### config.mk
export PLATFORM = ihp-sg13g2
export DESIGN_NAME = hour_chime
export DESIGN_NICKNAME = d
export VERILOG_FILES = /design/src/rtl/chime_pkg.sv /design/src/rtl/chime_strike_calc.sv /design/src/rtl/hour_chime.sv
export SDC_FILE = /design/constraint.sdc
export NUM_CORES = 1
export LEC_CHECK = 0
export ABC_AREA = 1
export BUFFER_PORTS_ARGS = -buffer_cell sg13g2_buf_2
export CORE_MARGIN = 20
export CORE_UTILIZATION = 43
export DETAILED_ROUTE_END_ITERATION = 6
export GPL_ROUTABILITY_DRIVEN = 0
export PLACE_DENSITY = 0.7
export SKIP_CTS_REPAIR_TIMING = 1
export SLEW_MARGIN = 30
export SYNTH_ARGS = -nofsm -noshare
export SYNTH_HDL_FRONTEND = slang
export SYNTH_SLANG_ARGS = --single-unit
### constraint.sdc
create_clock -name clk_1hz -period 1.4 [get_ports clk_1hz]
set_clock_uncertainty 0.1 [all_clocks]
set_input_delay 0.07 -clock clk_1hz [delete_from_list [all_inputs] [get_ports clk_1hz]]
set_output_delay 0.07 -clock clk_1hz [all_outputs]
set_load 0.01 [all_outputs]
### src/rtl/chime_pkg.sv
// Shared types and helpers for the hourly chime: FSM states, BCD hour decode
// and the quiet-window test.
package chime_pkg;

  localparam int STRIKE_W = 5;

  typedef enum logic [1:0] {
    IDLE = 2'd0,
    ON   = 2'd1,
    OFF  = 2'd2
  } chime_state_e;

  typedef struct packed {
    logic                valid;
    logic [STRIKE_W-1:0] bin;
  } hour_bin_t;

  // Valid only for two decimal digits forming 00..23; bin is meaningless otherwise.
  function automatic hour_bin_t bcd2bin(input logic [7:0] bcd);
    hour_bin_t  r;
    logic [7:0] v;
    v       = 8'(bcd[7:4]) * 8'd10 + 8'(bcd[3:0]);
    r.valid = (bcd[7:4] <= 4'd9) && (bcd[3:0] <= 4'd9) && (v <= 8'd23);
    r.bin   = v[STRIKE_W-1:0];
    return r;
  endfunction

  // Window is [q_start, q_end), wrapping past midnight when q_start > q_end.
  function automatic logic in_quiet(input logic [4:0] h,
                                    input logic [4:0] q_start,
                                    input logic [4:0] q_end);
    logic r;
    if (q_start < q_end)      r = (h >= q_start) && (h < q_end);
    else if (q_start > q_end) r = (h >= q_start) || (h < q_end);
    else                      r = 1'b0;
    return r;
  endfunction

endpackage

### src/rtl/chime_strike_calc.sv
// Combinational strike count for a BCD hour in 12- or 24-hour mode;
// an invalid hour yields zero strikes.
module chime_strike_calc
  import chime_pkg::*;
(
  input  logic [7:0]          hour,
  input  logic                mode_12h,
  output logic [STRIKE_W-1:0] strikes,
  output logic                valid
);

  hour_bin_t           hb;
  logic [STRIKE_W-1:0] h12;

  always_comb begin
    hb      = bcd2bin(hour);
    valid   = hb.valid;
    h12     = (hb.bin >= 5'd12) ? hb.bin - 5'd12 : hb.bin;
    strikes = '0;
    if (hb.valid) begin
      if (mode_12h) strikes = (h12 == 5'd0) ? 5'd12 : h12;
      else          strikes = (hb.bin == 5'd0) ? 5'd24 : hb.bin;
    end
  end

endmodule

### src/rtl/hour_chime.sv
// Hourly chime: N strikes on the hour, optional single strike on the half hour,
// quiet window and manual trigger. All outputs are registered.
module hour_chime
  import chime_pkg::*;
#(
  parameter int ON_SECS      = 1,
  parameter int OFF_SECS     = 1,
  parameter bit HALF_HOUR_EN = 1'b1,
  parameter int QUIET_START  = 22,
  parameter int QUIET_END    = 7
) (
  input  logic                clk_1hz,
  input  logic                cr,
  input  logic [7:0]          hour,
  input  logic [7:0]          minute,
  input  logic [7:0]          second,
  input  logic                en,
  input  logic                mode_12h,
  input  logic                quiet_en,
  input  logic                man_trig,
  output logic                chime,
  output logic                busy,
  output logic [STRIKE_W-1:0] strikes_left
);

  localparam logic [3:0] ON_LOAD  = 4'(ON_SECS - 1);
  localparam logic [3:0] OFF_LOAD = 4'(OFF_SECS - 1);

  chime_state_e        state, state_n;
  logic [3:0]          phase, phase_n;
  logic                chime_n, busy_n;
  logic [STRIKE_W-1:0] left_n;

  logic [STRIKE_W-1:0] strikes;
  logic                hour_valid;
  hour_bin_t           hb;
  logic                quiet, hour_trig, half_trig, man_go;

  chime_strike_calc u_calc (
    .hour     (hour),
    .mode_12h (mode_12h),
    .strikes  (strikes),
    .valid    (hour_valid)
  );

  always_comb begin
    hb        = bcd2bin(hour);
    quiet     = quiet_en && hb.valid &&
                in_quiet(hb.bin, 5'(QUIET_START), 5'(QUIET_END));
    man_go    = man_trig && (strikes != '0);
    hour_trig = (minute == 8'h00) && (second == 8'h00) && (strikes != '0) && !quiet;
    half_trig = HALF_HOUR_EN && hour_valid && (minute == 8'h30) &&
                (second == 8'h00) && !quiet;
  end

  always_ff @(posedge clk_1hz) begin
    if (cr) begin
      state        <= IDLE;
      phase        <= '0;
      chime        <= 1'b0;
      busy         <= 1'b0;
      strikes_left <= '0;
    end else begin
      state        <= state_n;
      phase        <= phase_n;
      chime        <= chime_n;
      busy         <= busy_n;
      strikes_left <= left_n;
    end
  end

  // Next-state and next-output logic; chime/busy/strikes_left are computed
  // here so the registered outputs change on the same edge as the state.
  always_comb begin
    state_n = state;
    phase_n = phase;
    chime_n = chime;
    busy_n  = busy;
    left_n  = strikes_left;
    if (!en) begin
      state_n = IDLE;
      phase_n = '0;
      chime_n = 1'b0;
      busy_n  = 1'b0;
      left_n  = '0;
    end else begin
      case (state)
        IDLE: begin
          if (man_go || hour_trig || half_trig) begin
            state_n = ON;
            phase_n = ON_LOAD;
            chime_n = 1'b1;
            busy_n  = 1'b1;
            left_n  = (man_go || hour_trig) ? strikes : 5'd1;
          end
        end
        ON: begin
          if (phase != '0) begin
            phase_n = phase - 4'd1;
          end else if (strikes_left == 5'd1) begin
            state_n = IDLE;
            chime_n = 1'b0;
            busy_n  = 1'b0;
            left_n  = '0;
          end else begin
            state_n = OFF;
            phase_n = OFF_LOAD;
            chime_n = 1'b0;
            left_n  = strikes_left - 5'd1;
          end
        end
        OFF: begin
          if (phase != '0) begin
            phase_n = phase - 4'd1;
          end else begin
            state_n = ON;
            phase_n = ON_LOAD;
            chime_n = 1'b1;
          end
        end
        default: begin
          state_n = IDLE;
          phase_n = '0;
          chime_n = 1'b0;
          busy_n  = 1'b0;
          left_n  = '0;
        end
      endcase
    end
  end

endmodule

==> run_results.csv, run 1 <==
group,metric,value,unit
sta,setup_ws,-0.0170,ns
cts,clk_pin_slew_worst_paths,0.07,ns
logic_synthesis,syn-instance-count,182,
pwr,power_frac_clock,0.134,
cells_and_area,share_of_post_route_cells_with_drive_strength_above_1,0.277,
pwr,p_int,0.636,mW
grt,grt_use_total,0.0550,
setup_path,worstReg2RegEnd,"strikes_left[2]",
setup_path,setup.worst_path.end,"strikes_left[2]",
logic_synthesis,synth-compound-area-share,0.150,
cells_and_area,synthToLayoutAreaGrowth,43.4,%
logic_synthesis,synthesis.area,1990,sq um
grt,first_global_vias,1311,
cts,clkSinkCount,12,
logic_synthesis,synth-main-ff-cell,"sg13g2_dfrbpq_1",
cts,clock_tree_from_tritoncts,"built",
placed_design,post-place-cells,251,
cells_and_area,finalNetCount,292,
die,die_width,108,um
pwr,power_dens_cells,297,nW/um^2
placed_design,port-buffer-count,36,
cells_and_area,antenna_cells_inserted,0,
routing,antenna_left,0,
cts,number_of_buffers_created_by_cts,3,
logic_synthesis,synth-seq-area-share,0.296,
setup_path,critical_path_arrival,1.37,ns
routing,metal3_wirelength,1.81,mm
routing,via_total_after_detailed_routing,1362,
sta,maxClockFrequency,0.706,GHz
pwr,swShare,0.250,
sta,unrepaired_setup_endpoints_after_global_routing,"true",
status,outcome,"complete, but fails checks",
pwr,power.static_leakage,107,nW
die,placement_rows,17,
pwr,power.combinational.fraction,0.307,
sta,final-hold-violation-count,0,
routing,number_of_iterations_in_the_first_detailed_routing_pass,4,
grt,globalRoute.totalOverflow,0,
die,die_footprint,11700,sq um
setup_path,setup_slack_on_the_worst_flop_to_flop_path,0.04,ns
logic_synthesis,combinational_family_with_the_most_area_after_synthesis,"simple AND/OR/NAND/NOR gates",
grt,grt_start_max_net_pins,9,
cts,cts-root-buf,"sg13g2_buf_2",
routing,metal2Wirelength,2.73,mm
die,core_region_area,4350,sq um
grt,antenna_found_initial,0,
setup_path,crit_type,"input port to register",
pwr,seqPwrFrac,0.559,
die,fp.dieH,108,um
pwr,power.switching,0.212,mW
flow_run,cap_violations,0,
logic_synthesis,synth.area.mux_share,0,
sta,worst_pin_slew,0.228,ns
setup_path,logic_depth_of_the_worst_register_to_register_path,9,
worst_hold_path,worst_hold_path_type,"input port to register",
routing,route.metal4.wl,168,um
logic_synthesis,synth.lib_cells_used.distinct,20,
logic_synthesis,synth_simple_gate_area_share,0.412,
status,failed_checks,"negative setup slack",
routing,wirelength,4.71,mm
setup_path,worst_ep_required_time,1.35,ns
setup_path,critical_path.max_fanout,7,
cts,cts-root-to-sink-buffers,2,
routing,drt_first_iter_violations,79,
die,tapcell.inserted,0,
logic_synthesis,synth_area_per_cell,10.9,sq um
sta,timing.slew.headroom,0.909,
routing,drt-wirelength-per-cell,18.1,um
routing,route.detailed.vias_per_inst,5.24,
grt,first_pass_grt_wire_length,7.46,mm
logic_synthesis,synth-xor-area-share,0.0657,
die,start_util,0.457,
sta,fin_hold_ws,0.0367,ns
cts,htree_num_levels,1,
setup_path,end_kind,"register",
pwr,worst_ir_drop_vdd,3530,uV
logic_synthesis,synth.yosys.warnings,1,
setup_path,worst_r2r_startpoint,"phase[0]",
sta,total_setup_violations_reported_at_the_end_of_the_flow,2,
routing,drc_errors,0,
sta,setup-tns-final,-0.0310,ns
sta,finalCritPeriodShare,1.01,
cts,clock_latency_at_the_later_pin_of_the_worst_skew_pair,0.17,ns
sta,drv_fanout,0,
setup_path,critPathLaunch,"hour[4]",
sta,post-route-min-period,1.42,ns
cells_and_area,final_cell_count_no_fill,260,
sta,pins_over_their_slew_limit,0,
placed_design,post-dp-hpwl,3.86,mm
die,io_pins,37,
logic_synthesis,flip_flop_and_latch_count_after_synthesis,12,
setup_path,critical_path_source_type,"input port",
## placed cells by master (no fill, tap or decap), types with 6 or more instances in the layout
cell and count:
sg13g2_a21oi_1 10, sg13g2_a21oi_2 8, sg13g2_buf_1 25, sg13g2_buf_2 37, sg13g2_dfrbpq_1 12, sg13g2_inv_1 23
sg13g2_nand2_1 25, sg13g2_nand2_2 11, sg13g2_nand2b_1 6, sg13g2_nand3_1 8, sg13g2_nor2_1 30, sg13g2_nor2b_1 6
sg13g2_o21ai_1 13, sg13g2_tiehi 12, sg13g2_xor2_1 6
## flip-flops by register name, summed over array words and instances (netlist names)
signal        flops
busy              1
phase             4
strikes_left      5
state             1
chime             1
## cell usage after synthesis (2+ instances only)
master            n  area (sq um)
sg13g2_nand2_1   33           240
sg13g2_nor2_1    32           232
sg13g2_inv_1     24           131
sg13g2_a21oi_1   17           154
sg13g2_o21ai_1   13           118
sg13g2_dfrbpq_1  12           588
sg13g2_nor3_1     9          81.6
sg13g2_nand3_1    8          72.6
sg13g2_nor2b_1    7          63.5
sg13g2_nand2b_1   6          54.4
sg13g2_xor2_1     6          87.1
sg13g2_nand2_2    3          32.7
sg13g2_xnor2_1    3          43.5
sg13g2_inv_2      2          14.5
sg13g2_nor4_1     2          21.8
## stage by stage
stage	total power [mW]	utilization	cell area, sq um	worst slack [ns]
after floorplan	0.614	-	2070	0.0202
final	0.848	0.656	2850	-0.0170
after detailed placement	0.701	0.587	2550	-0.171
after CTS	0.809	0.594	2580	0.00967
after global routing	0.890	0.656	2850	-0.132
after global placement	0.693	0.587	2550	-0.118
## critical path, cell delays in order
cell            delay [ns]
sg13g2_buf_16         0.05
sg13g2_nand2_2        0.05
sg13g2_o21ai_1        0.16
sg13g2_nand3_1        0.16
sg13g2_buf_1          0.10
sg13g2_a21oi_2        0.07
sg13g2_nand2_1        0.06
sg13g2_nand3_1        0.06
sg13g2_nand3_1        0.12
sg13g2_nand3_1        0.07
sg13g2_buf_1          0.08
sg13g2_nand2_2        0.05
sg13g2_buf_8          0.10
sg13g2_a21oi_2        0.06
sg13g2_nor2b_2        0.11
## layer usage
layer   vias to the layer above  share of wire  global-route usage
Metal2                      588           0.58               0.148
Metal5                        -              0                   0
Metal1                      737              -                   -
Metal3                       37           0.38              0.0810
Metal4                        0          0.036                   0
## final cells by class
cell class	count	area, sq um
fillers	239	1500
inverters	26	158
flip-flops and latches	12	588
multi-input cells	143	1360
repair buffers	64	630
tie cells	12	87.1
clock buffers	3	27.2
## logic make-up after synthesis
logic type      after synthesis
simple gates                102
compound gates               32
buf+inv                      26
flops                        12
xor+xnor                      9
other cells                   1
## power by group through the flow
stage / logic (mW) / registers, mW / clock network, mW
2_1_floorplan: 0.130 / 0.484 / 0
3_3_place_gp: 0.210 / 0.483 / 0
3_5_place_dp: 0.217 / 0.484 / 0
4_1_cts: 0.218 / 0.474 / 0.117
5_1_grt: 0.289 / 0.473 / 0.128
6_report: 0.260 / 0.474 / 0.113
## worst min-delay path by stage
| stage | startpoint | endpoint | depth (start not counted) |
|---|---|---|---|
| global placement | phase[3] | phase[3] | 2 |
| floorplan | cr | strikes_left[4] | 3 |
| finish | cr | strikes_left[1] | 4 |
| CTS | cr | strikes_left[1] | 4 |
| detailed placement | phase[3] | phase[3] | 2 |
| global route | cr | strikes_left[4] | 4 |
Power figures use the tool's default switching activity.
==> run 2: changes to the inputs <==
- PLACE_DENSITY: 0.7 -> 0.68
- REMOVE_ABC_BUFFERS: unset -> 1
- clock period: 1.4 -> 1.7 ns (I/O delays scaled with it)
==> run 2 against run 1 <==
Against the previous run: the flow now finishes without violations; flip-flop and latch count did not move; via count fell by 12%; register-to-register slack improved by 0.32 ns; critical path depth fell by 1; worst setup slack improved by 0.18 ns; combinational power fell by 37%; core utilization fell by 9.7 points; die area did not move; first-iteration DRC count fell by 37%; final cell count fell by 10%; global-route usage fell by 0.36 points.
==> run_results.csv, run 2 (same netlist as run 1, synthesis figures left out) <==
group,metric,value,unit
die,core_region_area,4350,sq um
cts,clkSinkCount,12,
cells_and_area,final_common_cell,"sg13g2_buf_2",
grt,grt_start_max_net_pins,9,
sta,total_setup_violations_reported_at_the_end_of_the_flow,0,
die,die_width,108,um
grt,grt_use_total,0.0514,
die,io_pins,37,
routing,wirelength,4.13,mm
sta,drv_fanout,0,
cells_and_area,synthToLayoutAreaGrowth,22.2,%
sta,post-route-min-period,1.53,ns
setup_path,setup_slack_on_the_worst_flop_to_flop_path,0.36,ns
sta,unrepaired_setup_endpoints_after_global_routing,"false",
routing,drt-wirelength-per-cell,17.7,um
setup_path,critical_path_arrival,1.50,ns
pwr,power.combinational.fraction,0.253,
setup_path,critical_path.max_fanout,7,
routing,drc_errors,0,
setup_path,critical_path_source_type,"input port",
grt,first_pass_grt_wire_length,6.97,mm
pwr,power.static_leakage,128,nW
grt,globalRoute.totalOverflow,0,
routing,number_of_iterations_in_the_first_detailed_routing_pass,4,
cells_and_area,share_of_post_route_cells_with_drive_strength_above_1,0.193,
cts,cts-root-to-sink-buffers,2,
status,outcome,"complete, no violations",
pwr,power.switching,0.152,mW
cells_and_area,register_with_the_highest_flop_count,"strikes_left",
cts,clock_latency_at_the_later_pin_of_the_worst_skew_pair,0.17,ns
flow_run,cap_violations,0,
sta,pins_over_their_slew_limit,0,
setup_path,worst_ep_required_time,1.66,ns
pwr,power_dens_cells,265,nW/um^2
cells_and_area,max_reg_flops,5,
sta,setup-tns-final,0,ns
cts,clk_pin_slew_worst_paths,0.07,ns
routing,via_total_after_detailed_routing,1201,
cells_and_area,final_cell_count_no_fill,233,
sta,worst_pin_slew,0.305,ns
cells_and_area,final_core_util,0.559,
sta,final-hold-violation-count,0,
pwr,p_int,0.492,mW
routing,metal3_wirelength,1.84,mm
die,start_util,0.457,
sta,finalCritPeriodShare,0.901,
cells_and_area,antenna_cells_inserted,0,
pwr,report.power.total,0.644,mW
routing,metal2Wirelength,2.25,mm
cells_and_area,finalNetCount,265,
sta,maxClockFrequency,0.653,GHz
cts,number_of_buffers_created_by_cts,3,
die,fp.dieH,108,um
die,die_footprint,11700,sq um
setup_path,end_kind,"register",
placed_design,post-dp-hpwl,3.60,mm
cts,clock_tree_from_tritoncts,"built",
routing,drt_first_iter_violations,50,
sta,timing.slew.headroom,0.878,
die,tapcell.inserted,0,
grt,antenna_found_initial,0,
die,placement_rows,17,
routing,route.detailed.vias_per_inst,5.15,
placed_design,place_area,2400,sq um
cells_and_area,finalInstanceArea,2430,sq um
routing,antenna_left,0,
routing,route.metal4.wl,38,um
cts,cts-root-buf,"sg13g2_buf_2",
placed_design,port-buffer-count,36,
pwr,swShare,0.236,
pwr,power_frac_clock,0.140,
pwr,seqPwrFrac,0.607,
pwr,worst_ir_drop_vdd,2950,uV
placed_design,post-place-cells,230,
cells_and_area,largestRegisters,"strikes_left (5), phase (4)",
setup_path,crit_type,"input port to register",
worst_hold_path,worst_hold_path_type,"input port to register",
grt,first_global_vias,1180,
cts,htree_num_levels,1,
cells_and_area,commonest_cells_after_routing_fill_and_taps_aside,"39 x sg13g2_buf_2, 33 x sg13g2_nand2_1, 32 x sg13g2_nor2_1, 24 x sg13g2_inv_1, 17 x sg13g2_a21oi_1",
==> run 2: cell types whose count changed in the layout (fill, tap and decap cells not counted), moves of 4 or more <==
cell / before / now
sg13g2_a21oi_1: 10 / 17
sg13g2_a21oi_2: 8 / 1
sg13g2_buf_1: 25 / 1
sg13g2_buf_8: 4 / 0
sg13g2_nand2_1: 25 / 33
sg13g2_nand2_2: 11 / 3
sg13g2_nor3_1: 4 / 9
sg13g2_nor3_2: 5 / 0
==> run 2: worst paths after layout <==
kind	cells after the start	start	endpoint
min reg2reg	2	phase[3]	phase[3]
max	14	hour[4]	strikes_left[3]
min	4	cr	strikes_left[1]
max reg2reg	8	phase[0]	strikes_left[2]
==> run 2: power by group through the flow <==
stage	Clock, mW	Combinational [mW]	Sequential, mW
after floorplan	0	0.107	0.398
after global placement	0	0.158	0.398
after detailed placement	0	0.161	0.398
after CTS	0.0945	0.162	0.390
after global routing	0.107	0.182	0.390
final	0.0902	0.163	0.391
==> run 2: critical path: stages <==
cell and delay (ns):
sg13g2_buf_2 0.10, sg13g2_nand2_2 0.07, sg13g2_o21ai_1 0.17, sg13g2_nand3_1 0.15, sg13g2_nand2_2 0.11, sg13g2_nand2_1 0.06, sg13g2_nand2_1 0.04, sg13g2_nand3_1 0.11
sg13g2_a21oi_1 0.10, sg13g2_nand3_1 0.18, sg13g2_nand2_2 0.13, sg13g2_inv_2 0.07, sg13g2_o21ai_1 0.09, sg13g2_nor2_1 0.04
==> run 2: layout make-up <==
type                       count  area (sq um)
sequential                    12           588
tie                           12          87.1
inverter                      26           145
timing repair buffer          37           334
clock buffer                   3          27.2
multi-input combinational    143          1250
fill                         274          1920
==> run 2: routing by layer <==
metal,track usage,vias to the layer above,part of all wire
Metal5,0,-,0
Metal4,0,0,0.0092
Metal3,0.0822,15,0.45
Metal2,0.129,508,0.54
Metal1,-,678,-
==> run 2: metrics by stage <==
| step | hold WS, ns | setup slack (ns) |
|---|---|---|
| 2_1_floorplan | 0.134 | 0.305 |
| 3_3_place_gp | 0.165 | 0.0588 |
| 3_5_place_dp | 0.173 | -0.00601 |
| 4_1_cts | 0.0300 | 0.178 |
| 5_1_grt | 0.0486 | 0.0157 |
| 6_report | 0.0384 | 0.168 |
==> run 3: changes to the inputs <==
==> constraint.sdc (replaced) <==
create_clock -name clk_1hz -period 1.7 [get_ports clk_1hz]
set_clock_uncertainty 0.1 [all_clocks]
set_input_delay 0 -clock clk_1hz [delete_from_list [all_inputs] [get_ports clk_1hz]]
set_output_delay 0 -clock clk_1hz [all_outputs]
set_load 0.01 [all_outputs]
==> run 3 against run 2 <==
Against the previous run: the run now ends with negative hold slack unresolved; critical path depth is the same; core utilization grew 0.38 points; final area grew 0.67%; sequential share of layout area shrank 0.16 points; critical path type unchanged; largest cell class unchanged; largest power group unchanged.
==> run_results.csv, run 3 (same netlist as run 1, synthesis figures left out) <==
group,metric,value,unit
die,fp.dieH,108,um
grt,global_route.usage.metal3,0.0822,
grt,antenna_found_initial,0,
sta,finalCritPeriodShare,0.852,
grt,first_global_vias,1180,
grt,gr-usage-metal4,0,
setup_path,setup_slack_on_the_worst_flop_to_flop_path,0.36,ns
die,tapcell.inserted,0,
pwr,worst_ir_drop_vdd,2950,uV
routing,antenna_left,0,
cells_and_area,max_reg_flops,5,
cts,clock_latency_at_the_later_pin_of_the_worst_skew_pair,0.17,ns
routing,wirelength,4.14,mm
cells_and_area,antenna_cells_inserted,0,
grt,grt.metal2_usage,0.129,
grt,busiest_layer,"Metal2",
sta,setup_ws,0.252,ns
cts,clkSinkCount,12,
cts,cts-root-buf,"sg13g2_buf_2",
routing,drc_errors,0,
die,die_footprint,11700,sq um
sta,final-hold-violation-count,3,
cts,cts-root-to-sink-buffers,2,
worst_hold_path,worst_hold_path_type,"input port to register",
grt,grt_use_total,0.0514,
setup_path,worst_ep_required_time,1.67,ns
status,failed_checks,"negative hold slack",
routing,route.detailed.vias_per_inst,5.15,
setup_path,critical_path.max_stage_delay,0.18,ns
placed_design,port-buffer-count,36,
cts,number_of_buffers_created_by_cts,3,
cells_and_area,largestRegisters,"strikes_left (5), phase (4)",
placed_design,post-dp-hpwl,3.60,mm
setup_path,cpMaxStageDelayCell,"sg13g2_nand3_1",
grt,grt_start_max_net_pins,9,
pwr,power_dens_cells,264,nW/um^2
cells_and_area,commonest_cells_after_routing_fill_and_taps_aside,"39 x sg13g2_buf_2, 33 x sg13g2_nand2_1, 32 x sg13g2_nor2_1, 24 x sg13g2_inv_1, 17 x sg13g2_a21oi_1",
cells_and_area,share_of_post_route_cells_with_drive_strength_above_1,0.192,
cts,htree_num_levels,1,
sta,unrepaired_setup_endpoints_after_global_routing,"false",
setup_path,critical_path_arrival,1.41,ns
die,core_region_area,4350,sq um
cells_and_area,register_with_the_highest_flop_count,"strikes_left",
sta,timing.slew.headroom,0.879,
cells_and_area,finalNetCount,266,
grt,globalRoute.totalOverflow,0,
sta,worst_pin_slew,0.304,ns
die,start_util,0.457,
cells_and_area,final_core_util,0.562,
setup_path,end_kind,"register",
sta,pins_over_their_slew_limit,0,
sta,post-route-min-period,1.45,ns
flow_run,cap_violations,0,
sta,fin_hold_ws,-0.00598,ns
cts,clock_tree_from_tritoncts,"built",
pwr,power.static_leakage,127,nW
placed_design,worst_setup_timing_slack_at_the_placement_stage,0.0790,ns
routing,drt-wirelength-per-cell,17.7,um
setup_path,crit_type,"input port to register",
setup_path,cp_cell_sequence,"buf_2 -> nand2_2 -> o21ai_1 -> nand3_1 -> nand2_2 -> nand2_1 -> nand2_1 -> nand3_1 -> a21oi_1 -> nand3_1 -> nand2_2 -> inv_2 -> o21ai_1 -> nor2_1",
sta,setup-tns-final,0,ns
die,die_width,108,um
setup_path,critical_path.max_fanout,7,
die,io_pins,37,
die,placement_rows,17,
cells_and_area,final_common_cell,"sg13g2_buf_2",
routing,drt_first_iter_violations,46,
sta,maxClockFrequency,0.691,GHz
sta,drv_fanout,0,
pwr,report.power.total,0.646,mW
grt,first_pass_grt_wire_length,6.97,mm
setup_path,critical_path_source_type,"input port",
sta,total_setup_violations_reported_at_the_end_of_the_flow,0,
status,outcome,"complete, but fails checks",
cells_and_area,synthToLayoutAreaGrowth,23.0,%
routing,number_of_iterations_in_the_first_detailed_routing_pass,4,
routing,via_total_after_detailed_routing,1205,
cts,clk_pin_slew_worst_paths,0.07,ns
==> run 3: changes by cell type in the layout (fill, tap and decap cells not counted) <==
cell	delta
sg13g2_dlygate4sd3_1	+1
==> run 3: layout make-up <==
cell class / instances / area [sq um]
Clock buffer: 3 / 27.2
Fill cell: 272 / 1900
Inverter: 26 / 145
Multi-Input combinational cell: 143 / 1250
Sequential cell: 12 / 588
Tie cell: 12 / 87.1
Timing Repair Buffer: 38 / 350
==> run 3: routing by layer <==
layer,wire [um],vias to the layer above
Metal5,0,-
Metal4,32,0
Metal3,1850,12
Metal2,2260,513
Metal1,-,680
==> run 3: worst paths after layout <==
| check | startpoint | endpoint | depth (start not counted) |
|---|---|---|---|
| setup / recovery | hour[4] | strikes_left[3] | 14 |
| hold / removal | en | strikes_left[1] | 4 |
| setup reg to reg | phase[0] | strikes_left[2] | 8 |
| hold reg to reg | phase[3] | phase[3] | 2 |
==> run 3: worst max-delay path, delay by kind of cell <==
family                 cells  cell delay [ns]
AO/OA/AOI/OAI              3             0.36
buffers and inverters      2             0.17
AND/OR/NAND/NOR            9             0.89
==> run 3: report_power, final <==
group	internal [mW]	total, mW	switching, mW
Combinational	0.0711	0.164	0.0932
Clock	0.0353	0.0906	0.0552
Sequential	0.387	0.391	0.00415
==> run 3: per-stage QoR <==
step | area, sq um | cells | hold WS (ns)
6_report | 2450 | 234 | -0.00598
5_1_grt | 2450 | 234 | 0.000852
4_1_cts | 2430 | 233 | -0.0550
3_5_place_dp | 2400 | 230 | 0.132
3_3_place_gp | 2400 | 230 | 0.136
2_1_floorplan | 2070 | 193 | 0.0487
